<file path="src/rtl/dram_initiator.sv">
// ---------------------------------------------------------------------------
// dram_initiator
//
// Initiator-side front end for the 8-lane DRAM model. One byte-granular
// burst (1..LANES consecutive bytes, read or write) is taken from the
// requester, fanned out one byte per DRAM lane, held until every enabled
// lane reports valid, released back to idle, and answered with read data
// and a timeout flag.
//
// Ports
//   clk, reset          : clock, asynchronous active-low reset
//   req_valid/req_ready : request handshake (ready only in IDLE)
//   req_rdwr            : 0 = write, 1 = read
//   req_addr            : base byte address
//   req_len             : byte count 0..15, clamped to LANES
//   req_wdata           : write bytes, byte i -> lane i
//   resp_valid/ready    : response handshake
//   resp_rdata          : read bytes, byte i from lane i (0 if not captured)
//   resp_err            : transaction aborted on timeout
//   dram_en             : per-lane enable
//   dram_rdwr           : read/write select to DRAM
//   dram_data_in        : per-lane write byte
//   dram_addr           : per-lane byte address
//   dram_data_out       : per-lane read byte from DRAM
//   dram_valid          : per-lane completion from DRAM
// All outputs are registered.
// ---------------------------------------------------------------------------
module dram_initiator #(
  parameter int LANES   = 8,
  parameter int ADDR_W  = 64,
  parameter int TIMEOUT = 64
) (
  input  logic                      clk,
  input  logic                      reset,
  input  logic                      req_valid,
  output logic                      req_ready,
  input  logic                      req_rdwr,
  input  logic [ADDR_W-1:0]         req_addr,
  input  logic [3:0]                req_len,
  input  logic [LANES*8-1:0]        req_wdata,
  output logic                      resp_valid,
  input  logic                      resp_ready,
  output logic [LANES*8-1:0]        resp_rdata,
  output logic                      resp_err,
  output logic [LANES-1:0]          dram_en,
  output logic                      dram_rdwr,
  output logic [LANES*8-1:0]        dram_data_in,
  output logic [LANES*ADDR_W-1:0]   dram_addr,
  input  logic [LANES*8-1:0]        dram_data_out,
  input  logic [LANES-1:0]          dram_valid
);

  // Wide enough to hold the value TIMEOUT itself.
  localparam int TW = $clog2(TIMEOUT + 1);

  typedef enum logic [1:0] {
    IDLE    = 2'd0,
    ISSUE   = 2'd1,
    RELEASE = 2'd2,
    RESP    = 2'd3
  } state_e;

  state_e                    state_q;
  logic                      rdwr_q;
  logic [LANES-1:0]          mask_q;
  logic [LANES-1:0]          done_q;
  logic [LANES*8-1:0]        cap_q;
  logic [TW-1:0]             timer_q;

  logic                      req_ready_q;
  logic                      resp_valid_q;
  logic [LANES*8-1:0]        resp_rdata_q;
  logic                      resp_err_q;
  logic [LANES-1:0]          dram_en_q;
  logic                      dram_rdwr_q;
  logic [LANES*8-1:0]        dram_data_in_q;
  logic [LANES*ADDR_W-1:0]   dram_addr_q;

  logic [LANES-1:0]          req_mask_d;
  logic [LANES*ADDR_W-1:0]   issue_addr_d;
  logic [LANES*8-1:0]        issue_data_d;
  logic [LANES-1:0]          new_valid_d;
  logic [LANES-1:0]          done_d;
  logic [LANES*8-1:0]        cap_d;
  logic [TW-1:0]             timer_d;
  logic                      timeout_d;

  assign req_ready    = req_ready_q;
  assign resp_valid   = resp_valid_q;
  assign resp_rdata   = resp_rdata_q;
  assign resp_err     = resp_err_q;
  assign dram_en      = dram_en_q;
  assign dram_rdwr    = dram_rdwr_q;
  assign dram_data_in = dram_data_in_q;
  assign dram_addr    = dram_addr_q;

  // Decode an incoming request: lane mask, per-lane address and write byte.
  // Lanes at or beyond req_len stay zero, which also clamps lengths > LANES.
  always_comb begin
    req_mask_d   = {LANES{1'b0}};
    issue_addr_d = {(LANES*ADDR_W){1'b0}};
    issue_data_d = {(LANES*8){1'b0}};
    for (int i = 0; i < LANES; i++) begin
      if (i < int'(req_len)) begin
        req_mask_d[i]                  = 1'b1;
        // Address arithmetic wraps modulo 2^ADDR_W.
        issue_addr_d[i*ADDR_W +: ADDR_W] = req_addr + ADDR_W'(i);
        issue_data_d[i*8 +: 8]         = req_wdata[i*8 +: 8];
      end else begin
        req_mask_d[i] = 1'b0;
      end
    end
  end

  // Lane completion tracking, first-valid-wins read capture and timer step.
  always_comb begin
    new_valid_d = dram_valid & mask_q & ~done_q;
    done_d      = done_q | new_valid_d;
    cap_d       = cap_q;
    for (int i = 0; i < LANES; i++) begin
      if (new_valid_d[i] && rdwr_q) begin
        cap_d[i*8 +: 8] = dram_data_out[i*8 +: 8];
      end else begin
        cap_d[i*8 +: 8] = cap_q[i*8 +: 8];
      end
    end
    timer_d   = timer_q + {{(TW-1){1'b0}}, 1'b1};
    timeout_d = (timer_d == TW'(TIMEOUT));
  end

  // Transaction FSM with all outputs registered.
  always_ff @(posedge clk or negedge reset) begin
    if (!reset) begin
      state_q        <= IDLE;
      rdwr_q         <= 1'b0;
      mask_q         <= {LANES{1'b0}};
      done_q         <= {LANES{1'b0}};
      cap_q          <= {(LANES*8){1'b0}};
      timer_q        <= {TW{1'b0}};
      req_ready_q    <= 1'b0;
      resp_valid_q   <= 1'b0;
      resp_rdata_q   <= {(LANES*8){1'b0}};
      resp_err_q     <= 1'b0;
      dram_en_q      <= {LANES{1'b0}};
      dram_rdwr_q    <= 1'b0;
      dram_data_in_q <= {(LANES*8){1'b0}};
      dram_addr_q    <= {(LANES*ADDR_W){1'b0}};
    end else begin
      case (state_q)
        IDLE: begin
          if (req_valid && req_ready_q) begin
            req_ready_q    <= 1'b0;
            rdwr_q         <= req_rdwr;
            mask_q         <= req_mask_d;
            done_q         <= {LANES{1'b0}};
            cap_q          <= {(LANES*8){1'b0}};
            timer_q        <= {TW{1'b0}};
            dram_rdwr_q    <= req_rdwr;
            dram_addr_q    <= issue_addr_d;
            dram_data_in_q <= issue_data_d;
            if (req_mask_d == {LANES{1'b0}}) begin
              // Zero-length request: answer at once, DRAM untouched.
              resp_valid_q <= 1'b1;
              resp_err_q   <= 1'b0;
              resp_rdata_q <= {(LANES*8){1'b0}};
              state_q      <= RESP;
            end else begin
              dram_en_q <= req_mask_d;
              state_q   <= ISSUE;
            end
          end else begin
            req_ready_q <= 1'b1;
          end
        end

        ISSUE: begin
          done_q  <= done_d;
          cap_q   <= cap_d;
          timer_q <= timer_d;
          if (timeout_d) begin
            dram_en_q    <= {LANES{1'b0}};
            resp_valid_q <= 1'b1;
            resp_err_q   <= 1'b1;
            resp_rdata_q <= cap_d;
            state_q      <= RESP;
          end else if (done_d == mask_q) begin
            dram_en_q <= {LANES{1'b0}};
            state_q   <= RELEASE;
          end else begin
            state_q <= ISSUE;
          end
        end

        RELEASE: begin
          timer_q <= timer_d;
          if (timeout_d) begin
            resp_valid_q <= 1'b1;
            resp_err_q   <= 1'b1;
            resp_rdata_q <= cap_q;
            state_q      <= RESP;
          end else if ((dram_valid & mask_q) == {LANES{1'b0}}) begin
            resp_valid_q <= 1'b1;
            resp_err_q   <= 1'b0;
            resp_rdata_q <= cap_q;
            state_q      <= RESP;
          end else begin
            state_q <= RELEASE;
          end
        end

        RESP: begin
          if (resp_ready) begin
            resp_valid_q <= 1'b0;
            req_ready_q  <= 1'b1;
            state_q      <= IDLE;
          end else begin
            state_q <= RESP;
          end
        end

        default: begin
          state_q      <= IDLE;
          dram_en_q    <= {LANES{1'b0}};
          resp_valid_q <= 1'b0;
          req_ready_q  <= 1'b0;
        end
      endcase
    end
  end

endmodule
</file>
<file path="config.mk">
export PLATFORM = ihp-sg13g2
export DESIGN_NAME = dram_initiator
export DESIGN_NICKNAME = d
export VERILOG_FILES = /design/src/rtl/dram_initiator.sv
export SDC_FILE = /design/constraint.sdc
export NUM_CORES = 2
export LEC_CHECK = 0
export BUFFER_PORTS_ARGS = -buffer_cell sg13g2_buf_2
export CAP_MARGIN = 0
export CELL_PAD_IN_SITES_DETAIL_PLACEMENT = 0
export CELL_PAD_IN_SITES_GLOBAL_PLACEMENT = 1
export CORE_ASPECT_RATIO = 0.8
export CORE_MARGIN = 35
export CORE_UTILIZATION = 47
export CTS_CLUSTER_SIZE = 5
export DETAILED_ROUTE_END_ITERATION = 12
export GPL_TIMING_DRIVEN = 0
export MAX_ROUTING_LAYER = Metal4
export PLACE_DENSITY_LB_ADDON = 0.1
export SYNTH_ARGS = -nofsm -noshare
export SYNTH_HDL_FRONTEND = slang
export SYNTH_SLANG_ARGS = --single-unit
</file>
<file path="constraint.sdc">
create_clock -name clk -period 5 [get_ports clk]
set_input_delay 1 -clock clk [delete_from_list [all_inputs] [get_ports clk]]
set_output_delay 1 -clock clk [all_outputs]
set_load 0.02 [all_outputs]
</file>
==> results.md <==
* Status: finished with violations
* Violated checks: fanout limit
* Max-fanout violation count at 2
* DRT iter0 DRCs at roughly 4000
* Syn_nets at roughly 4300
* Antenna-violating nets left at 0
* Slowest cell on crit path: buf_1
* Most numerous cell in the Yosys netlist: dfrbpq_1
* Die ar. at ~0.20 sq mm
* Critical Path Source Type: primary input
* TritonCTS clock tree: done
* CTS buffer count at ~200
* Buf/Inv on CP at 8
* Post-Synthesis Cells at between 4000 and 5000
* TAP cells at 0
* Sw Share at 0.2088
* Hold WS at ~0.28 ns
* Top sig layer: Metal4
* First-pass GRT wire length at 383.8 mm
* Rel. slew slack at 0.6402
* Final setup fails at 0
* Hold Crit Start: resp_rdata[31]$_DFFE_PN0P_
* Vias in the first global route at 37803
* Largest net degree at the start of global routing at 17
* CP arrival at roughly 3.7 ns
* Synth area leader: dfrbpq_1
* Synthesized area per cell at between 15 and 20 sq um
* Max Slew Vio Count at 0
* Number of remaining DRC errors at 0
* Int Pwr at around 15 mW
* Gpl congestion at 0.7932
* WL Metal4 at roughly 20 mm
* Number of max-cap violations at 0
* Max Root-Sink Buffers at 4
* CP cell instances: buf_4 > buf_1 > buf_2 > buf_1 > buf_1 > buf_1 > buf_1 > buf_1 > xor2_1 > a21o_1
* CP delay by family, top: buffers and inverters
* Yosys cell types at 34
* Clock network power share at 0.444
* GRT Overall Usage at 0.2441
* Core area at roughly 0.14 sq mm
* Period utilization at 0.6879
* Setup TNS at 0 ns
* Area Overhead vs Synth at 28.92%
* CTS resizes at 0
* Maximum vdd drop at around 12 mV
* Final instance area at ~0.088 sq mm
* Post-CTS setup buffers at 0
* Clock sink count at 741
* Initial antenna violation count at 3
* Crit path capture type: register
* Worst Hold Class: reg2reg
* Nets@finish at 5744
* Fmax at a little under 300 MHz
* Metal3 WL post-DR at 147.4 mm
* CTS Hold Buffers Added at 0
* Switch Pwr at 4.007 mW
* Congestion Overflow GR at 0
* Cell Rows at 89
* CP Class: in2reg
* Placed cell area at a little under 0.08 sq mm
* Hold Vio Cnt, Final at 0
* Synthesis warning total at 1
* Via count at roughly 40000
* Critical path fanouts, max at 8
* CP required at 5.29 ns
* FF-to-FF Start: state_q[1]$_DFFE_PN0P_
* Most used cell along the critical path: buf_1
* Ranking of synthesized cells by area: dfrbpq_1 (53%), o21ai_1 (7.9%), nand2_1 (6.6%)
* Ys flop type: dfrbpq_1
* Detailed Route WL at roughly 300 mm
* Root Buffer: buf_16
* CTS H-tree lvls at 5
* Worst Setup SP: req_addr[1]
* Min Clock Period, post-route at approximately 3.4 ns
* Proportion of layout cells with a drive suffix above 1 at 0.2167
* Mapped Area at slightly below 0.07 sq mm
* Die H at around 410 um
* Synthesized flop and latch total at around 740
* I/O Buffers at 802
* I/O pin count at between 800 and 900
* Comb power frac at 0.106
* RSZ-0062 raised after global routing: false
* Top cells by count, synth: dfrbpq_1 (741), nand2_1 (617), o21ai_1 (597)
* Worst Tran Pin Value at roughly 0.9 ns
* Worst stage delay on the critical path at 0.62 ns
* Lkg Pwr at roughly 4100 nW
* Clock skew at approximately 0.010 ns
* Routed WL per cell at 52.92 um
* Sequential share of power at 0.450
* Worst-Skew Late Latency at about 0.42 ns
* Width of the chip at ~500 um
* Power per cell area at approximately 220 mW/mm^2
* Dpl hpwl at approximately 240 mm
* Routed vias/inst at 7.059
* Top cell type's share of synthesized area at 0.5317
* First-pass DRT Iterations at 5
* Register area share after synthesis at 0.5317
* Initial cell density of the core at 0.4767
* DRT Metal2 WL at 126.1 mm
* Clock slew at reported path FFs at ~0.02 ns
[stage by stage]
step                      setup slack (ns)  std cells  power (mW)  utilization
final                                1.560       5553       19.19       0.6146
after floorplan                      2.706       4130       9.574            -
after global placement              -5.956       4932       10.74       0.5275
after detailed placement             1.250       5335       10.65       0.5480
after CTS                            1.730       5546       19.06       0.6143
after global routing                 1.626       5553       19.50       0.6146
[logic make-up after synthesis]
logic type | count (synthesis) | synth area share
flops | 741 | 0.5317
compound gates | 921 | 0.1313
buf+inv | 740 | 0.08187
xor+xnor | 352 | 0.07483
mux | 57 | 0.01515
simple gates | 1319 | 0.1652
[final timing paths]
path	end	slack, ns	depth (start not counted)
worst max-delay path	dram_addr[130]$_DFFE_PN0P_	1.56	10
worst min-delay path	resp_rdata[31]$_DFFE_PN0P_	0.28	2
worst max register to register	dram_addr[300]$_DFFE_PN0P_	2.17	9
worst min register to register	resp_rdata[31]$_DFFE_PN0P_	0.28	2
max in group asynchronous	resp_rdata[19]$_DFFE_PN0P_	2.72	6
min in group asynchronous	dram_addr[468]$_DFFE_PN0P_	1.32	3
[power groups by stage]
stage                     combinational [mW]  clock [mW]  sequential (mW)
after floorplan                        0.722           0             8.85
after global placement                  1.82           0             8.92
after detailed placement                1.98           0             8.67
after CTS                               1.99        8.44             8.62
after global routing                    2.15        8.70             8.65
final                                   2.03        8.53             8.63
[area by class of cell]
class                           count  area (sq um)
Timing Repair Buffer             1205         10200
Fill cell                        7493         55200
Buffer                            484          4197
Sequential cell                   741         36300
Antenna cell                        7         38.10
Clock buffer                      210          9504
Multi-Input combinational cell   2649         26390
Inverter                          256          1393
Clock inverter                      1         5.443
[metal layers]
layer / global-route usage / vias to the layer above
Metal5: - / -
Metal3: 0.3227 / 2233
Metal1: - / 17218
Metal4: 0.004498 / 0
Metal2: 0.3880 / 19750
[state kept, by name (all words and copies together), names as in the netlist, 7 cells and up]
| signal | count |
|---|---|
| cap_q | 64 |
| done_q | 8 |
| dram_data_in | 64 |
| dram_addr | 512 |
| dram_en | 8 |
| timer_q | 7 |
| resp_rdata | 64 |
| mask_q | 8 |
[placed cells by master (no fill, tap or decap), types with 17 or more instances in the layout]
cell type and n:
a21oi_1 62, nor2_1 167, a21o_1 57, and2_1 46, xor2_1 123, and4_1 38
nand4_1 74, mux2_1 57, dfrbpq_1 741, nand2b_1 17, and3_1 22, o21ai_1 597
nand2_1 617, xnor2_1 229, nand3_1 165, buf_16 210, nor3_1 79, inv_1 257
a22oi_1 194, buf_4 34, buf_1 720, buf_2 923, nor2b_1 19, nor4_1 27
[worst register-to-register path, stage by stage, from the launching register on]
cell and delay (ns):
dfrbpq_1 0.17, buf_1 0.09, nor2_1 0.27, and2_1 0.16, buf_1 0.19, buf_1 0.17
buf_1 0.59, buf_1 0.43, buf_1 0.50, o21ai_1 0.14
Power figures use the tool's default switching activity.
